`src/rtl/adc_dac_beat_packer_if.sv`:
```
// adc_dac_beat_packer_if
//   Groups the input and output AXI4-Stream signals of adc_dac_beat_packer.
//   s_axis_* : NCH lock-step ADC beats, channel c at [c*IN_WIDTH +: IN_WIDTH].
//   m_axis_* : NCH packed DAC beats, lane c at [c*IN_WIDTH*RATIO +: IN_WIDTH*RATIO].
//   slave  modport : the packer's view (consumes s_axis, produces m_axis).
//   master modport : the environment's view (produces s_axis, consumes m_axis).
interface adc_dac_beat_packer_if #(
   parameter int unsigned NCH      = 2,
   parameter int unsigned IN_WIDTH = 128,
   parameter int unsigned RATIO    = 2
);
   logic [NCH*IN_WIDTH-1:0]       s_axis_tdata;
   logic                          s_axis_tvalid;
   logic                          s_axis_tready;
   logic [NCH*IN_WIDTH*RATIO-1:0] m_axis_tdata;
   logic                          m_axis_tvalid;
   logic                          m_axis_tready;

   modport slave (
      input  s_axis_tdata, s_axis_tvalid, m_axis_tready,
      output s_axis_tready, m_axis_tdata, m_axis_tvalid
   );

   modport master (
      output s_axis_tdata, s_axis_tvalid, m_axis_tready,
      input  s_axis_tready, m_axis_tdata, m_axis_tvalid
   );
endinterface

```
`src/rtl/adc_dac_beat_packer.sv`:
```
// adc_dac_beat_packer
//   Packs RATIO consecutive lock-step ADC beats of NCH channels into one wide beat
//   per channel. The packing phase is either free-running from reset or locked to
//   SYSREF rising edges; stalls and phase slips are reported.
// Ports:
//   aclk, aresetn  : stream clock, asynchronous active-low reset
//   sysref         : SYSREF level already registered into aclk
//   align_en       : allow SYSREF edges to (re)set the packing phase
//   axis           : s_axis/m_axis stream bundle (slave modport)
//   aligned        : packing phase is valid
//   overflow       : sticky, input valid seen while not ready
//   overflow_clr   : single-cycle clear of overflow (a same-cycle set wins)
//   realign_count  : SYSREF edges seen at a non-zero phase, saturating at 255
module adc_dac_beat_packer #(
   parameter int unsigned NCH          = 2,
   parameter int unsigned IN_WIDTH     = 128,
   parameter int unsigned RATIO        = 2,
   parameter bit          ALIGN_SYSREF = 1'b1
) (
   input  logic                  aclk,
   input  logic                  aresetn,
   input  logic                  sysref,
   input  logic                  align_en,
   adc_dac_beat_packer_if.slave  axis,
   output logic                  aligned,
   output logic                  overflow,
   input  logic                  overflow_clr,
   output logic [7:0]            realign_count
);

   localparam int unsigned LaneW  = IN_WIDTH * RATIO;
   localparam int unsigned OutW   = NCH * LaneW;
   localparam int unsigned PhaseW = (RATIO > 1) ? $clog2(RATIO) : 1;
   localparam logic [PhaseW-1:0] LastPhase = PhaseW'(RATIO - 1);

   logic [PhaseW-1:0] phase_q, phase_d;
   logic [OutW-1:0]   asm_q, asm_d;
   logic [OutW-1:0]   out_q, out_d;
   logic              valid_q, valid_d;
   logic              aligned_q, aligned_d;
   logic              overflow_q, overflow_d;
   logic [7:0]        realign_q, realign_d;
   logic              sysref_q;

   logic              s_ready;
   logic              sysref_edge;
   logic              align_ev;
   logic              accept;
   logic              take;
   logic              complete;
   logic [PhaseW-1:0] wr_phase;

   always_comb begin
      sysref_edge = sysref & ~sysref_q;
      align_ev    = ALIGN_SYSREF && sysref_edge && align_en;

      // Only a completing beat can be blocked, and only by an unconsumed output.
      // While unaligned the beats are swallowed, so ready stays high.
      s_ready  = ~aligned_q | ~((phase_q == LastPhase) & valid_q & ~axis.m_axis_tready);
      accept   = axis.s_axis_tvalid & s_ready;
      take     = accept & (aligned_q | align_ev);
      // An alignment edge makes the same-cycle beat beat 0 of a fresh group;
      // at phase 0 this is identical to normal operation.
      wr_phase = align_ev ? '0 : phase_q;
      complete = take & (wr_phase == LastPhase);

      phase_d    = phase_q;
      asm_d      = asm_q;
      out_d      = out_q;
      valid_d    = valid_q;
      aligned_d  = aligned_q;
      overflow_d = overflow_q;
      realign_d  = realign_q;

      if (take) begin
         for (int c = 0; c < int'(NCH); c++) begin
            for (int p = 0; p < int'(RATIO); p++) begin
               if (wr_phase == PhaseW'(p)) begin
                  asm_d[c*LaneW + p*IN_WIDTH +: IN_WIDTH] =
                     axis.s_axis_tdata[c*IN_WIDTH +: IN_WIDTH];
               end
            end
         end
         phase_d = complete ? '0 : wr_phase + 1'b1;
      end else if (align_ev) begin
         phase_d = '0;
      end

      // Load straight from the merged assembly value so the group is out one
      // cycle after its last beat.
      if (complete) begin
         out_d   = asm_d;
         valid_d = 1'b1;
      end else if (valid_q & axis.m_axis_tready) begin
         valid_d = 1'b0;
      end

      if (axis.s_axis_tvalid & ~s_ready) begin
         overflow_d = 1'b1;
      end else if (overflow_clr) begin
         overflow_d = 1'b0;
      end

      if (align_ev) begin
         aligned_d = 1'b1;
         if (aligned_q && (phase_q != '0) && (realign_q != 8'hFF)) begin
            realign_d = realign_q + 8'd1;
         end
      end
   end

   always_ff @(posedge aclk or negedge aresetn) begin
      if (!aresetn) begin
         phase_q    <= '0;
         asm_q      <= '0;
         out_q      <= '0;
         valid_q    <= 1'b0;
         aligned_q  <= ~ALIGN_SYSREF;
         overflow_q <= 1'b0;
         realign_q  <= 8'd0;
         // High at reset so a sysref already high at release is not an edge.
         sysref_q   <= 1'b1;
      end else begin
         phase_q    <= phase_d;
         asm_q      <= asm_d;
         out_q      <= out_d;
         valid_q    <= valid_d;
         aligned_q  <= aligned_d;
         overflow_q <= overflow_d;
         realign_q  <= realign_d;
         sysref_q   <= sysref;
      end
   end

   assign axis.s_axis_tready = s_ready;
   assign axis.m_axis_tdata  = out_q;
   assign axis.m_axis_tvalid = valid_q;
   assign aligned            = aligned_q;
   assign overflow           = overflow_q;
   assign realign_count      = realign_q;

endmodule

```
`src/flat_wrapper.sv`:
```
// flat-port wrapper written by rule: the top's interface ports become plain ports
module adc_dac_beat_packer_flat 
#(
   parameter int unsigned NCH          = 2,
   parameter int unsigned IN_WIDTH     = 128,
   parameter int unsigned RATIO        = 2,
   parameter bit          ALIGN_SYSREF = 1'b1
)
  (aclk, aresetn, sysref, align_en, aligned, overflow, overflow_clr, realign_count, axis_s_axis_tdata, axis_s_axis_tvalid, axis_m_axis_tready, axis_s_axis_tready, axis_m_axis_tdata, axis_m_axis_tvalid);
  adc_dac_beat_packer_if #(.NCH(NCH), .IN_WIDTH(IN_WIDTH), .RATIO(RATIO)) axis_i ();
  input  logic aclk;
  input  logic aresetn;
  input  logic sysref;
  input  logic align_en;
  output logic aligned;
  output logic overflow;
  input  logic overflow_clr;
  output logic [7:0] realign_count;
  input wire logic [$bits(axis_i.s_axis_tdata)-1:0] axis_s_axis_tdata;
  input wire logic [$bits(axis_i.s_axis_tvalid)-1:0] axis_s_axis_tvalid;
  input wire logic [$bits(axis_i.m_axis_tready)-1:0] axis_m_axis_tready;
  output wire logic [$bits(axis_i.s_axis_tready)-1:0] axis_s_axis_tready;
  output wire logic [$bits(axis_i.m_axis_tdata)-1:0] axis_m_axis_tdata;
  output wire logic [$bits(axis_i.m_axis_tvalid)-1:0] axis_m_axis_tvalid;
  assign axis_i.s_axis_tdata = axis_s_axis_tdata;
  assign axis_i.s_axis_tvalid = axis_s_axis_tvalid;
  assign axis_i.m_axis_tready = axis_m_axis_tready;
  assign axis_s_axis_tready = axis_i.s_axis_tready;
  assign axis_m_axis_tdata = axis_i.m_axis_tdata;
  assign axis_m_axis_tvalid = axis_i.m_axis_tvalid;
  adc_dac_beat_packer #(.NCH(NCH), .IN_WIDTH(IN_WIDTH), .RATIO(RATIO), .ALIGN_SYSREF(ALIGN_SYSREF)) u_core (.aclk(aclk), .aresetn(aresetn), .sysref(sysref), .align_en(align_en), .axis(axis_i), .aligned(aligned), .overflow(overflow), .overflow_clr(overflow_clr), .realign_count(realign_count));
endmodule
```
`config.mk`:
```
export PLATFORM = asap7
export DESIGN_NAME = adc_dac_beat_packer_flat
export DESIGN_NICKNAME = d
export VERILOG_FILES = /design/src/rtl/adc_dac_beat_packer_if.sv /design/src/rtl/adc_dac_beat_packer.sv /design/src/flat_wrapper.sv
export SDC_FILE = /design/constraint.sdc
export NUM_CORES = 1
export LEC_CHECK = 0
export BUFFER_PORTS_ARGS = -buffer_cell BUFx2_ASAP7_75t_R
export CAP_MARGIN = 25
export CORE_MARGIN = 1.2
export CORE_UTILIZATION = 55
export CORNER = BC
export DETAILED_ROUTE_END_ITERATION = 10
export PLACE_DENSITY = 0.81
export SYNTH_ARGS = -nofsm -noshare
export SYNTH_HDL_FRONTEND = slang
export SYNTH_SLANG_ARGS = --single-unit
```
`constraint.sdc`:
```
# times in ps, capacitances in fF
create_clock -name aclk -period 310 [get_ports aclk]
set_input_delay 46.5 -clock aclk [delete_from_list [all_inputs] [get_ports aclk]]
set_output_delay 46.5 -clock aclk [all_outputs]
set_load 2 [all_outputs]
```
`asap7_excerpts/config.mk`:
```
# Some lines of asap7/config.mk
# The design's config.mk overrides what is set with ?=.
export DONT_USE_CELLS          = *x1p*_ASAP7* *xp*_ASAP7*
export DONT_USE_CELLS          += SDF* ICG*
export IO_PLACER_H             ?= M4
export IO_PLACER_V             ?= M5
export MIN_ROUTING_LAYER       ?= M2
export MIN_CLK_ROUTING_LAYER   ?= M4
export MAX_ROUTING_LAYER       ?= M7
```
`asap7_excerpts/tech.lef`:
```
# Some lines of asap7/lef/asap7_tech_1x_201209.lef
LAYER M1
  TYPE ROUTING ;
  DIRECTION VERTICAL ;
  PITCH 0.036 ;
  WIDTH 0.018 ;
END M1
LAYER M2
  TYPE ROUTING ;
  DIRECTION HORIZONTAL ;
  WIDTH 0.018 ;
  PITCH 0.045 0.036 ;
END M2
LAYER M3
  TYPE ROUTING ;
  DIRECTION VERTICAL ;
  PITCH 0.036 ;
  WIDTH 0.018 ;
END M3
LAYER M4
  TYPE ROUTING ;
  DIRECTION HORIZONTAL ;
  PITCH 0.048 ;
  WIDTH 0.024 ;
END M4
LAYER M5
  TYPE ROUTING ;
  DIRECTION VERTICAL ;
  PITCH 0.048 ;
  WIDTH 0.024 ;
END M5
LAYER M6
  TYPE ROUTING ;
  DIRECTION HORIZONTAL ;
  PITCH 0.064 ;
  WIDTH 0.032 ;
END M6
LAYER M7
  TYPE ROUTING ;
  DIRECTION VERTICAL ;
  PITCH 0.064 ;
  WIDTH 0.032 ;
  TYPE ROUTING ;
  DIRECTION VERTICAL ;
END M7
# Some lines of asap7/lef/asap7sc7p5t_28_R_1x_220121a.lef
SITE asap7sc7p5t
  CLASS CORE ;
  SIZE 0.054 BY 0.270 ;
END asap7sc7p5t
```
`asap7_excerpts/setRC.tcl`:
```
# Some lines of asap7/setRC.tcl
# Resistance in kohm and capacitance in fF, per um of wire. Final timing uses extracted values instead.
set_layer_rc -layer M2 -resistance 4.62311E-02 -capacitance 1.84542E-01
set_layer_rc -layer M3 -resistance 3.63251E-02 -capacitance 1.53955E-01
set_layer_rc -layer M4 -resistance 2.03083E-02 -capacitance 1.89434E-01
set_layer_rc -layer M5 -resistance 1.93005E-02 -capacitance 1.71593E-01
set_layer_rc -layer M6 -resistance 1.18619E-02 -capacitance 1.76146E-01
set_layer_rc -layer M7 -resistance 1.25311E-02 -capacitance 1.47030E-01
set_wire_rc -signal -resistance 3.23151E-02 -capacitance 1.73323E-01
set_wire_rc -clock -resistance 5.13971E-02 -capacitance 1.44549E-01
```
`asap7_excerpts/cells.lib`:
```
/* Excerpt of the cell library that the flow read, with its values unchanged. Cells: for some kinds
   of gate, the type with the most instances after synthesis of run 1. It also covers part of the
   worst setup path after layout of run 1. Some of that path's arcs have their delay table, with
   only the index points near the path's slews and loads. Of an arc's conditions, only those that
   set its delay on the path are kept. All files have the units and conditions of the first. Other
   cells, attributes and tables are omitted. */
/* asap7/lib/NLDM/asap7sc7p5t_AO_RVT_FF_nldm_211120.lib.gz */
library (asap7sc7p5t_AO_RVT_FF_nldm_211120) {
  delay_model : table_lookup;
  capacitive_load_unit (1,ff);
  leakage_power_unit : "1pW";
  time_unit : "1ps";
  voltage_unit : "1V";
  input_threshold_pct_fall : 50;
  input_threshold_pct_rise : 50;
  nom_temperature : 0;
  nom_voltage : 0.77;
  output_threshold_pct_fall : 50;
  output_threshold_pct_rise : 50;
  slew_lower_threshold_pct_fall : 10;
  slew_lower_threshold_pct_rise : 10;
  slew_upper_threshold_pct_fall : 90;
  slew_upper_threshold_pct_rise : 90;
  operating_conditions (PVT_0P77V_0C) {
    process : 1;
    temperature : 0;
    voltage : 0.77;
  }
  lu_table_template (delay_template_7x7_x1) {
    variable_1 : input_net_transition;
    variable_2 : total_output_net_capacitance;
  }
  cell (AOI21x1_ASAP7_75t_R) {
    area : 0.11664;
    pin (Y) {
      direction : output;
      function : "(!A1 * !B) + (!A2 * !B)";
      timing () {
        related_pin : "B";
        timing_sense : negative_unate;
        timing_type : combinational;
        when : "(A1 * !A2)";
        cell_fall (delay_template_7x7_x1) {
          index_1 ("20, 40");
          index_2 ("0.72, 1.44, 2.88");
          values ( \
            "8.177, 10.2935, 13.6661", \
            "10.3678, 13.1575, 17.6704" \
          );
        }
      }
    }
    pin (A1) {
      direction : input;
      capacitance : 1.23979;
    }
    pin (A2) {
      direction : input;
      capacitance : 1.08977;
    }
    pin (B) {
      direction : input;
      capacitance : 1.24162;
    }
  }
}
/* asap7/lib/NLDM/asap7sc7p5t_INVBUF_RVT_FF_nldm_220122.lib.gz */
library (asap7sc7p5t_INVBUF_RVT_FF_nldm_211120) {
  lu_table_template (delay_template_7x7_x1) {
    variable_1 : input_net_transition;
    variable_2 : total_output_net_capacitance;
  }
  cell (BUFx6f_ASAP7_75t_R) {
    area : 0.1458;
    pin (Y) {
      direction : output;
      function : "A";
      timing () {
        related_pin : "A";
        timing_sense : positive_unate;
        timing_type : combinational;
        cell_fall (delay_template_7x7_x1) {
          index_1 ("40, 80, 160");
          index_2 ("46.08, 92.16");
          values ( \
            "39.6808, 57.9089", \
            "46.4456, 64.7215", \
            "55.8543, 74.0139" \
          );
        }
      }
    }
    pin (A) {
      direction : input;
      capacitance : 1.33316;
    }
  }
  cell (INVx1_ASAP7_75t_R) {
    area : 0.04374;
    leakage_power () {
      value : 32.6162;
    }
    pin (Y) {
      direction : output;
      function : "!A";
    }
    pin (A) {
      direction : input;
      capacitance : 0.683716;
    }
  }
}
/* asap7/lib/NLDM/asap7sc7p5t_OA_RVT_FF_nldm_211120.lib.gz */
library (asap7sc7p5t_OA_RVT_FF_nldm_211120) {
  cell (OA21x2_ASAP7_75t_R) {
    area : 0.10206;
    leakage_power () {
      value : 118.393;
    }
    pin (Y) {
      direction : output;
      function : "(A1 * B) + (A2 * B)";
    }
    pin (A1) {
      direction : input;
      capacitance : 0.618357;
    }
    pin (A2) {
      direction : input;
      capacitance : 0.64849;
    }
    pin (B) {
      direction : input;
      capacitance : 0.636321;
    }
  }
}
/* asap7/lib/NLDM/asap7sc7p5t_SIMPLE_RVT_FF_nldm_211120.lib.gz */
library (asap7sc7p5t_SIMPLE_RVT_FF_nldm_250407) {
  lu_table_template (delay_template_7x7) {
    variable_1 : input_net_transition;
    variable_2 : total_output_net_capacitance;
  }
  cell (NOR2x1_ASAP7_75t_R) {
    area : 0.08748;
    pin (Y) {
      direction : output;
      function : "(!A * !B)";
      timing () {
        related_pin : "B";
        timing_sense : negative_unate;
        timing_type : combinational;
        cell_rise (delay_template_7x7) {
          index_1 ("40, 80, 160, 320");
          index_2 ("1.44, 2.88");
          values ( \
            "15.1058, 20.9371", \
            "19.3293, 27.0275", \
            "24.9336, 34.8863", \
            "32.3296, 45.2711" \
          );
        }
      }
    }
    pin (A) {
      direction : input;
      capacitance : 1.08944;
    }
    pin (B) {
      direction : input;
      capacitance : 1.10419;
    }
  }
  cell (OR2x2_ASAP7_75t_R) {
    area : 0.08748;
    pin (Y) {
      direction : output;
      function : "(A) + (B)";
      timing () {
        related_pin : "B";
        timing_sense : positive_unate;
        timing_type : combinational;
        cell_fall (delay_template_7x7) {
          index_1 ("20, 40");
          index_2 ("2.88, 5.76");
          values ( \
            "23.1828, 27.2918", \
            "27.8826, 32.067" \
          );
        }
      }
    }
    pin (A) {
      direction : input;
      capacitance : 0.574119;
    }
    pin (B) {
      direction : input;
      capacitance : 0.572042;
    }
  }
  cell (OR4x2_ASAP7_75t_R) {
    area : 0.11664;
    pin (Y) {
      direction : output;
      function : "(A) + (B) + (C) + (D)";
      timing () {
        related_pin : "B";
        timing_sense : positive_unate;
        timing_type : combinational;
        cell_fall (delay_template_7x7) {
          index_1 ("10, 20, 40");
          index_2 ("23.04, 46.08");
          values ( \
            "62.7563, 90.2492", \
            "64.878, 92.3593", \
            "69.3496, 96.8391" \
          );
        }
      }
    }
    pin (A) {
      direction : input;
      capacitance : 0.656953;
    }
    pin (B) {
      direction : input;
      capacitance : 0.61397;
    }
    pin (C) {
      direction : input;
      capacitance : 0.611683;
    }
    pin (D) {
      direction : input;
      capacitance : 0.629715;
    }
  }
}
/* asap7/lib/NLDM/asap7sc7p5t_SEQ_RVT_FF_nldm_220123.lib */
library (asap7sc7p5t_SEQ_RVT_FF_nldm_220123) {
  lu_table_template (delay_template_7x7) {
    variable_1 : input_net_transition;
    variable_2 : total_output_net_capacitance;
  }
  cell (DFFASRHQNx1_ASAP7_75t_R) {
    area : 0.37908;
    leakage_power () {
      value : 190.671;
    }
    pin (QN) {
      direction : output;
      function : "IQN";
      timing () {
        related_pin : "CLK";
        timing_sense : non_unate;
        timing_type : rising_edge;
        cell_fall (delay_template_7x7) {
          index_1 ("10, 20");
          index_2 ("2.88, 5.76, 11.52");
          values ( \
            "48.2945, 57.9249, 73.4601", \
            "51.0991, 60.73, 76.2625" \
          );
        }
      }
    }
    pin (CLK) {
      direction : input;
      capacitance : 0.503152;
    }
    pin (D) {
      direction : input;
      capacitance : 0.623429;
    }
    pin (RESETN) {
      direction : input;
      capacitance : 0.802909;
    }
    pin (SETN) {
      direction : input;
      capacitance : 1.16446;
    }
    ff (IQN,IQNN) {
      clear : "!SETN";
      clocked_on : "CLK";
      next_state : "!D";
      preset : "!RESETN";
    }
  }
}
```
Use of the excerpt's cells after synthesis of run 1

Cells by type:

| cell             | count | area (µm²) |
|---|---|---|
| DFFASRHQNx1      | 781   | 296.061 |
| INVx1            | 777   | 33.986 |
| OA21x2           | 510   | 52.051 |
| NOR2x1           | 264   | 23.095 |
| AOI21x1          | 256   | 29.860 |
| OR2x2            | 255   | 22.307 |
| BUFx6f           | 21    | 3.062 |
| other types (18) | 449   | 38.987 |
| all cells        | 3313  | 499.409 |

Cell delays on the worst setup path of the routed design of run 1

With extracted wires. A load is pins plus wire; the timer also models wire resistance, so a delay can differ from the table's value at that load.

Kind: register to register
Clock arrival at the launching flip-flop: 74.7 ps

Arcs:

| cell        | arc       | edge in and out | input wire delay (ps) | slew at the input (ps) | fanout | output load (fF) | cell delay (ps) |
|---|---|---|---|---|---|---|---|
| DFFASRHQNx1 | CLK -> QN | rise -> fall    | 0.0                   | 15.7                   | 6      | 5.20             | 57.4 |
| OR2x2       | B -> Y    | fall -> fall    | 0.1                   | 39.7                   | 5      | 3.62             | 28.7 |
| OR4x2       | B -> Y    | fall -> fall    | 0.2                   | 14.6                   | 13     | 27.07            | 64.9 |
| BUFx6f      | A -> Y    | fall -> fall    | 10.2                  | 86.8                   | 42     | 52.19            | 34.6 |
| NOR2x1      | B -> Y    | fall -> rise    | 35.1                  | 117.0                  | 1      | 1.66             | 23.1 |
| AOI21x1     | B -> Y    | rise -> fall    | 0.3                   | 31.8                   | 1      | 0.97             | 10.3 |

Arrival: 339.7 ps
Data required time: 372.9 ps
Setup slack: 33.2 ps

==> qor.yml, run 1 <==
worstMarginPinSlew_ps: 172.6
ys_top_cells_by_area: "DFFASRHQNx1, OA21x2, INVx1"
reg2reg_to: "u_core.axis.m_axis_tdata[406]"
cp_slowest_cell: "OR4x2"
p_sw_uw: 5167
ir_worst_vdd_mv: 7.984
ys.flop_type: "DFFASRHQNx1"
finalHoldViolCount: 0
core_um2: 901.4
die_h_um: 32.53
power_uw: 15110
place_ws_ps: 60.22
grt-ovfl-total: 0
critical_path_class: "flip-flop to flip-flop"
cts_buffer_depth: 3
fp.dieW_um: 32.53
path_clk_slew_ps: 16
crit_chain: "OR2x2, OR4x2, BUFx6f, NOR2x1, AOI21x1"
ys_seq_area_frac: 0.5928
timing.rr.start: "u_core.phase_q"
cts_tree: "done"
numCtsBuffers: 40
syn-instance-count: 3313
cp.arrival_ps: 340
multi_input_area_um2: 153.7
fin_skew_ps: 9.351
drt-initial-drc-count: 1008
min-delay-start: "axis_s_axis_tdata[2]"
routed_wl_um: 12570
fin_crit_ps: 276.8
reg2reg_setup_slack_ps: 33
crit_required_ps: 373
cp_max_fo: 42
synthMostInstantiatedCell: "DFFASRHQNx1"
internal-power_uw: 9944
leakagePower_uw: 0.3206
cap_violations: 0
relSlewSlack: 0.4606
maxClockFrequency_ghz: 3.613
clock_latency_ps: 75
reg2reg_depth: 5
max_stage_delay_ps: 65
rsz0062_at_grt: "false"
cp-end-kind: "flip-flop"
avgSynthCellArea_um2: 0.1507
post_drt_wl_per_cell_um: 2.202
drc: 0
ys_ff_latch: 781
setup-violations-final: 0
cp_num_buf_inv: 1
seqPwrFrac: 0.444
pwr-share-clk: 0.176
detail-route-antenna-nets: 0
htreeDepth: 2
grt_pass1_wl_um: 19160
yosysWarnings: 1
area_growth_pct: 30.32
antennaDiodeCount: 0
clock_sink_count: 781
gp_congestion: 0.6035
floorplan.initialDensity: 0.5540
placed_area_um2: 593.3
grt_use_total: 0.1401
combPwrFrac: 0.381
grt_pass1_vias: 34280
synth_top_area_cell: "DFFASRHQNx1"
swShare: 0.3420
nNetsFinal: 5664
grt_start_max_net_pins: 98
cts-root-buf: "BUFx8"
cp_top_family: "simple AND/OR/NAND/NOR gates"
startpoint_type: "flip-flop"
seq_area_um2: 296.1
dr.pass1.iters: 5
synthArstFlopShare: 1.000
synth_commonest_cells: "DFFASRHQNx1, INVx1, OA21x2"
final_max_slew_viol_count: 0
tns_ps: 0
finalWorstSetupSlack_ps: 33.21
min_path_type: "primary input to flip-flop"
power_density_nw_per_um2: 23220
die-area_um2: 1058
hold_depth: 3
period_share: 0.8929
synth_area_um2: 499.4
cts_resized: 0
ioPinCount: 787
drive_gt1_frac: 0.4212
via_per_inst: 6.485
vias: 37020
placementRows: 111
ys_types: 25
status: "complete, no violations"
portBuffers: 786
cp.depth: 5
synth_top_area_share: 0.5928
hold_end: "u_core.asm_q[2]"
final_area_um2: 650.8
fillers: 3870
dp_hpwl_um: 8815
[worst reg2reg max path, stage delays in order, from the launching register on]
cell and delay [ps]:
DFFASRHQNx1 57, OR2x2 29, OR4x2 65, BUFx6f 45, NOR2x1 58, AOI21x1 11
[kinds of logic (layout without fill, tap and decap cells)]
kind of cell    after synthesis  after routing  share of synthesized area
compound gates              775            775                     0.1659
xor+xnor                      2              2                  0.0006423
buf+inv                     951           2288                    0.09941
flops                       781            781                     0.5928
other cells                   1            781                 0.00008758
simple gates                803            803                     0.1412
[area by class of cell]
| type | instances | share of cell area |
|---|---|---|
| flip-flops and latches | 781 | 0.4549 |
| multi-input cells | 1580 | 0.2362 |
| repair buffers | 1440 | 0.1673 |
| tie cells | 781 | 0.05249 |
| inverters | 777 | 0.05222 |
| clock buffers | 55 | 0.02193 |
| well taps | 278 | 0.01246 |
| clock inverters | 16 | 0.002576 |
[worst max-delay path by stage]
| stage | slack (ps) | start | endpoint |
|---|---|---|---|
| final | 33 | u_core.phase_q | u_core.axis.m_axis_tdata[406] |
| after global routing | 37 | u_core.phase_q | u_core.axis.m_axis_tdata[406] |
| after CTS | 52 | u_core.phase_q | u_core.axis.m_axis_tdata[494] |
| after detailed placement | 60 | u_core.phase_q | u_core.axis.m_axis_tdata[140] |
| after global placement | 67 | u_core.phase_q | u_core.axis.m_axis_tdata[398] |
| after floorplan | 103 | u_core.aligned | u_core.asm_q[100] |
[stage by stage]
step / util / hold WS, ps / std cells
2_1_floorplan: - / 20.71 / 4093
3_3_place_gp: 0.6581 / 37.75 / 5066
3_5_place_dp: 0.6581 / 37.97 / 5066
4_1_cts: 0.7214 / 0.006217 / 5701
5_1_grt: 0.7220 / 0.2272 / 5708
6_report: 0.7220 / 6.006 / 5708
[power by group through the flow]
stage | clock network [uW] | registers, uW | logic [uW]
4_1_cts | 2660 | 6690 | 5720
2_1_floorplan | 0 | 6670 | 3710
6_report | 2660 | 6700 | 5750
3_5_place_dp | 0 | 6770 | 5540
5_1_grt | 2750 | 6760 | 6000
3_3_place_gp | 0 | 6750 | 5480
[per-layer routing]
| layer | vias to the layer above | wire, um | track usage |
|---|---|---|---|
| M7 | - | 0 | 0 |
| M6 | 0 | 14 | 0.0009259 |
| M5 | 12 | 753 | 0.04879 |
| M4 | 658 | 1759 | 0.05096 |
| M3 | 3145 | 6456 | 0.2986 |
| M2 | 19980 | 3585 | 0.2893 |
| M1 | 13220 | - | - |
[layout by cell type, fill, tap and decap left out, types with 2 or more instances in the layout]
cell type	count
BUFx8	11
OR3x1	4
INVx1	777
AO21x1	4
OA21x2	510
BUFx16f	36
DFFASRHQNx1	781
INVx4	2
OR4x1	6
AOI21x1	256
TIEHIx1	781
NAND2x1	263
XNOR2x2	2
BUFx6f	38
BUFx12	2
AND2x2	4
INVx3	6
AND4x1	2
BUFx2	1363
OR2x2	255
NOR2x1	264
BUFx3	44
INVx5	7
[timing repair]
| item | in CTS | in global routing |
|---|---|---|
| setup endpoints to repair | 0 | 0 |
| hold buffers | 564 | 7 |
| hold endpoints to repair | 559 | 7 |
| setup buffers | 0 | 0 |
[registers in the layout, indices dropped and copies added (netlist names)]
signal and flops:
u_core.aligned 1, u_core.asm_q 256, u_core.axis.m_axis_tdata 512, u_core.axis.m_axis_tvalid 1, u_core.overflow 1, u_core.phase_q 1
u_core.realign_count 8, u_core.sysref_q 1
Note: power is estimated with default switching activity, not from simulation.
==> inputs of run 2 (changes only) <==
--- a/config.mk
+++ b/config.mk
@@ -8,10 +8,10 @@
 export BUFFER_PORTS_ARGS = -buffer_cell BUFx2_ASAP7_75t_R
 export CAP_MARGIN = 25
 export CORE_MARGIN = 1.2
-export CORE_UTILIZATION = 55
+export CORE_UTILIZATION = 60
 export CORNER = BC
 export DETAILED_ROUTE_END_ITERATION = 10
-export PLACE_DENSITY = 0.81
+export PLACE_DENSITY = 0.87
 export SYNTH_ARGS = -nofsm -noshare
 export SYNTH_HDL_FRONTEND = slang
 export SYNTH_SLANG_ARGS = --single-unit
==> qor.yml, run 2 (synthesis results as in run 1) <==
clock_latency_ps: 74  # about the same
power_uw: 15340  # +1.5%
cts_tree: "done"
core_um2: 823.7  # -8.6%
clock_sink_count: 781  # unchanged
grt_use_total: 0.1598  # +0.01972
dp_hpwl_um: 8984  # +1.9%
period_share: 0.9175  # +0.02468
placementRows: 106  # -4.5%
antennaDiodeCount: 0  # unchanged
finalHoldViolCount: 0  # unchanged
post_drt_wl_per_cell_um: 2.331  # +5.8%
cp_num_buf_inv: 2  # +1
htreeDepth: 2  # unchanged
drt-initial-drc-count: 1048  # +4.0%
fillers: 2964  # -23%
dr_wl_m3_um: 6743  # +4.4%
fin_crit_ps: 284.4  # +7.651 ps
drive_gt1_frac: 0.4193  # -0.001925
nNetsFinal: 5644  # -0.35%
min_path_type: "primary input to flip-flop"
grt_pass1_wl_um: 19760  # +3.1%
portBuffers: 786  # unchanged
die-area_um2: 976.6  # -7.7%
tns_ps: 0  # unchanged
maxClockFrequency_ghz: 3.516  # -2.7%
cts-root-buf: "BUFx8"
leakagePower_uw: 0.3208  # about the same
wl_m4_um: 2111  # +20%
path_clk_slew_ps: 15  # about the same
area_growth_pct: 30.18
ioPinCount: 787  # unchanged
setup-violations-final: 0  # unchanged
cts_buffer_depth: 3  # unchanged
routed_wl_um: 13230  # +5.3%
ir_worst_vdd_mv: 8.427  # +5.5%
status: "complete, no violations"
final_max_slew_viol_count: 0  # unchanged
max_stage_delay_ps: 57  # -8 ps
cap_violations: 0  # unchanged
fin_skew_ps: 8.138  # -1.213 ps
crit_required_ps: 373  # about the same
die_h_um: 31.25  # -3.9%
vias: 38060  # +2.8%
grt_pass1_vias: 35010  # +2.1%
dr.pass1.iters: 4  # -1
critical_path_class: "flip-flop to flip-flop"
largest_reg_flops: 512  # unchanged
power_density_nw_per_um2: 23600  # +1.6%
rsz0062_at_grt: "false"
startpoint_type: "flip-flop"
final_common_cell: "BUFx2"
fin_util: 0.7892  # +0.06722
cp_slowest_cell: "DFFASRHQNx1"
grt_start_max_net_pins: 83  # -15%
fp.dieW_um: 31.25  # -3.9%
detail-route-antenna-nets: 0  # unchanged
grt-ovfl-total: 0  # unchanged
drt-m2-wl_um: 3462  # -3.4%
gp_congestion: 0.6043  # +0.13%
drc: 0  # unchanged
numCtsBuffers: 40  # unchanged
whs_ps: 6.127  # +0.1216 ps
relSlewSlack: 0.3699  # -0.09066
postCtsSetupBuffers: 0  # unchanged
cp.arrival_ps: 347  # +8 ps
floorplan.initialDensity: 0.6063  # +0.05226
cp_max_fo: 47  # +12%
final_cell_mix: "BUFx2, DFFASRHQNx1, TIEHIx1, INVx1, OA21x2"
cp_top_family: "simple AND/OR/NAND/NOR gates"
via_per_inst: 6.703  # +3.4%
cp-end-kind: "flip-flop"
crit_chain: "OR2x2, OR4x2, BUFx6f, NOR2x1, BUFx2, AOI21x1"
worstMarginPinSlew_ps: 201.6  # +29.01 ps
-- run 2: cell types whose count changed in the layout (fill, tap and decap cells not counted) --
| cell | before | now |
|---|---|---|
| BUFx2 | 1363 | 1335 |
| BUFx3 | 44 | 53 |
| BUFx12 | 2 | 10 |
| INVx5 | 7 | 1 |
| INVx3 | 6 | 4 |
| INVx8 | 0 | 2 |
| BUFx24 | 1 | 0 |
| BUFx6f | 38 | 37 |
| CKINVDCx5p33 | 0 | 1 |
| CKINVDCx6p67 | 1 | 0 |
| INVx4 | 2 | 3 |
-- run 2: repair_timing --
item / 4_1_cts / 5_1_grt
hold buffers: 543 / 1
gates resized for setup: 0 / 0
endpoints found under the hold margin: 543 / 1
-- run 2: worst paths after layout --
check                                         startpoint                             to  slack, ps  cells after the start
min                               axis_s_axis_tdata[197]              u_core.asm_q[325]          6                      3
max in group asynchronous                        aresetn  u_core.axis.m_axis_tdata[470]        217                      3
min in group asynchronous                        aresetn  u_core.axis.m_axis_tdata[108]         12                      3
min reg2reg                u_core.axis.m_axis_tdata[242]  u_core.axis.m_axis_tdata[242]         39                      1
max                                       u_core.phase_q  u_core.axis.m_axis_tdata[230]         26                      6
max reg2reg                               u_core.phase_q  u_core.axis.m_axis_tdata[230]         26                      6
-- run 2: through the flow --
| step | area (um2) | worst slack, ps | instances |
|---|---|---|---|
| after floorplan | 533.5 | 102.7 | 4093 |
| final | 650.1 | 25.56 | 5678 |
| after detailed placement | 593.1 | 61.91 | 5061 |
| after CTS | 650.0 | 55.02 | 5677 |
| after global routing | 650.1 | 32.55 | 5678 |
| after global placement | 593.1 | 65.42 | 5061 |
-- run 2: area by class of cell --
type | instances | area, um2 | area share
tie cells | 781 | 34.16 | 0.05255
multi-input cells | 1580 | 153.7 | 0.2364
well taps | 266 | 7.757 | 0.01193
flip-flops and latches | 781 | 296.1 | 0.4554
clock buffers | 62 | 16.07 | 0.02471
inverters | 777 | 33.99 | 0.05228
clock inverters | 11 | 1.268 | 0.001951
repair buffers | 1420 | 107.1 | 0.1647
-- run 2: per-layer routing --
layer,global-route usage,part of all wire
M2,0.3259,0.26
M3,0.3445,0.51
M4,0.05617,0.16
M5,0.05943,0.068
M6,0.00006373,0.00023
M7,0.0007433,0.00045
-- run 2: tightest hold or removal path: stages --
cell	delay, ps
BUFx2	11
BUFx2	15
OA21x2	17
-- run 2: where the power goes --
group          switching, uW  internal, uW
Combinational           3010          2790
Sequential               886          5830
Clock                   1340          1480
==> inputs of run 3 (changes only) <==
--- a/config.mk
+++ b/config.mk
@@ -8,10 +8,9 @@
 export BUFFER_PORTS_ARGS = -buffer_cell BUFx2_ASAP7_75t_R
 export CAP_MARGIN = 25
 export CORE_MARGIN = 1.2
-export CORE_UTILIZATION = 60
+export CORE_UTILIZATION = 38
 export CORNER = BC
 export DETAILED_ROUTE_END_ITERATION = 10
-export PLACE_DENSITY = 0.87
 export SYNTH_ARGS = -nofsm -noshare
 export SYNTH_HDL_FRONTEND = slang
 export SYNTH_SLANG_ARGS = --single-unit
==> qor.yml, run 3 (synthesis results as in run 1) <==
drt-initial-drc-count: 687  # -34%
cts-root-buf: "BUFx8"
cts_tree: "done"
setup-violations-final: 0  # unchanged
place_ws_ps: 52.60  # -9.310 ps
vias: 36640  # -3.7%
worstMarginPinSlew_ps: 216.9  # +15.26 ps
area_growth_pct: 34.55
power_density_nw_per_um2: 22880  # -3.0%
largest_reg_flops: 512  # unchanged
clock_latency_ps: 77  # +3 ps
routed_wl_um: 13010  # -1.7%
numCtsBuffers: 42  # +5.0%
pwr-share-clk: 0.186  # +0.002
die_h_um: 38.65  # +24%
fin_skew_ps: 8.489  # +0.3509 ps
critical_path_class: "flip-flop to flip-flop"
maxClockFrequency_ghz: 3.473  # -1.2%
portBuffers: 786  # unchanged
path_clk_slew_ps: 16  # about the same
postCtsSetupBuffers: 0  # unchanged
whs_ps: 8.313  # +2.185 ps
clock_sink_count: 781  # unchanged
leakagePower_uw: 0.3353  # +4.5%
tns_ps: 0  # unchanged
cp.arrival_ps: 352  # +4 ps
cp-end-kind: "flip-flop"
startpoint_type: "flip-flop"
grt_start_max_net_pins: 62  # -25%
cp_slowest_cell: "OR4x2"
core_um2: 1299  # +58%
cts_buffer_depth: 3  # unchanged
fp.dieW_um: 38.65  # +24%
drive_gt1_frac: 0.4471  # +0.02789
die-area_um2: 1494  # +53%
grt-ovfl-total: 0  # unchanged
fin_crit_ps: 287.9  # +3.488 ps
antennaDiodeCount: 0  # unchanged
cap_violations: 0  # unchanged
crit_required_ps: 374  # about the same
dp_hpwl_um: 9599  # +6.8%
grt_use_total: 0.1028  # -0.05702
drc: 0  # unchanged
htreeDepth: 2  # unchanged
final_common_cell: "BUFx2"
grt_pass1_vias: 33730  # -3.6%
finalWorstSetupSlack_ps: 22.08  # -3.488 ps
floorplan.initialDensity: 0.3844  # -0.2219
gp_congestion: 0.5989  # -0.89%
final_cell_mix: "BUFx2, DFFASRHQNx1, TIEHIx1, INVx1, OA21x2"
internal-power_uw: 10210  # +1.1%
swShare: 0.3359  # -0.005582
placementRows: 133  # +25%
grt_pass1_wl_um: 19390  # -1.9%
period_share: 0.9288  # +0.01125
dr.pass1.iters: 4  # unchanged
seqPwrFrac: 0.435  # -0.003
status: "complete, no violations"
crit_chain: "OR2x2, OR4x2, BUFx24, NOR2x1, BUFx2, AOI21x1"
min_path_type: "primary input to flip-flop"
combPwrFrac: 0.379  # about the same
rsz0062_at_grt: "false"
via_per_inst: 6.089  # -9.2%
p_sw_uw: 5163  # -1.4%
post_drt_wl_per_cell_um: 2.162  # -7.2%
ioPinCount: 787  # unchanged
nNetsFinal: 5917  # +4.8%
final_max_slew_viol_count: 0  # unchanged
detail-route-antenna-nets: 0  # unchanged
cp_max_fo: 47  # unchanged
relSlewSlack: 0.3222  # -0.04770
finalHoldViolCount: 0  # unchanged
max_stage_delay_ps: 62  # +5 ps
cts_resized: 0  # unchanged
ir_worst_vdd_mv: 6.911  # -18%
==> run 3: cell count changes in the layout (fill, tap and decap cells not counted) <==
cell,before,now
INVx8,2,0
BUFx6f,37,25
BUFx3,53,74
INVx4,3,4
BUFx2,1335,1598
BUFx24,0,1
INVx3,4,6
BUFx12,10,6
BUFx16f,36,40
INVx5,1,0
==> run 3: area by class of cell <==
cell class	instances	area, um2
Clock buffer	64	16.56
Clock inverter	11	1.108
Fill cell	6646	627.3
Inverter	777	33.99
Multi-Input combinational cell	1580	153.7
Sequential cell	781	296.1
Tap cell	333	9.710
Tie cell	781	34.16
Timing Repair Buffer	1691	126.6
==> run 3: power groups by stage <==
stage / sequential (uW) / combinational (uW) / clock [uW]
3_3_place_gp: 6760 / 5590 / 0
2_1_floorplan: 6670 / 3710 / 0
5_1_grt: 6750 / 6130 / 3000
6_report: 6680 / 5830 / 2860
3_5_place_dp: 6770 / 5610 / 0
4_1_cts: 6680 / 5870 / 2900
==> run 3: what timing repair did <==
item | in CTS | in global routing
hold endpoints to repair | 588 | 2
endpoints found under the setup margin | 0 | 0
hold buffers | 803 | 2
==> run 3: layer usage <==
layer,track usage,vias up,routed length (um)
M1,-,13730,-
M2,0.2220,20190,4476
M3,0.2184,2133,6489
M4,0.03171,586,1335
M5,0.03109,4,708
M6,0,0,0
M7,0,-,0
==> run 3: path summary, 6_finish.rpt <==
path                                                from                       endpoint  slack [ps]  depth (start not counted)
max in group asynchronous                        aresetn  u_core.axis.m_axis_tdata[170]         156                          5
min in group asynchronous                        aresetn              u_core.asm_q[351]          26                          4
setup reg to reg                          u_core.phase_q  u_core.axis.m_axis_tdata[171]          22                          6
hold reg to reg            u_core.axis.m_axis_tdata[439]  u_core.axis.m_axis_tdata[439]          39                          1
setup / recovery                          u_core.phase_q  u_core.axis.m_axis_tdata[171]          22                          6
hold / removal                    axis_s_axis_tdata[245]  u_core.axis.m_axis_tdata[501]           8                          5
==> run 3: through the flow <==
step	utilization	total power (uW)	cell area (um2)	instances
floorplan	-	10380	533.5	4093
global placement	0.4584	12340	595.6	5138
detailed placement	0.4584	12380	595.6	5138
CTS	0.5171	15450	671.8	6016
global route	0.5172	15880	671.9	6018
finish	0.5172	15370	671.9	6018
==> run 3: worst max-delay path, delay by kind of cell, from the launching register on <==
family          cells  cell delay (ps)
simple gates        3              107
flops               1               57
buf+inv             2               58
compound gates      1                6
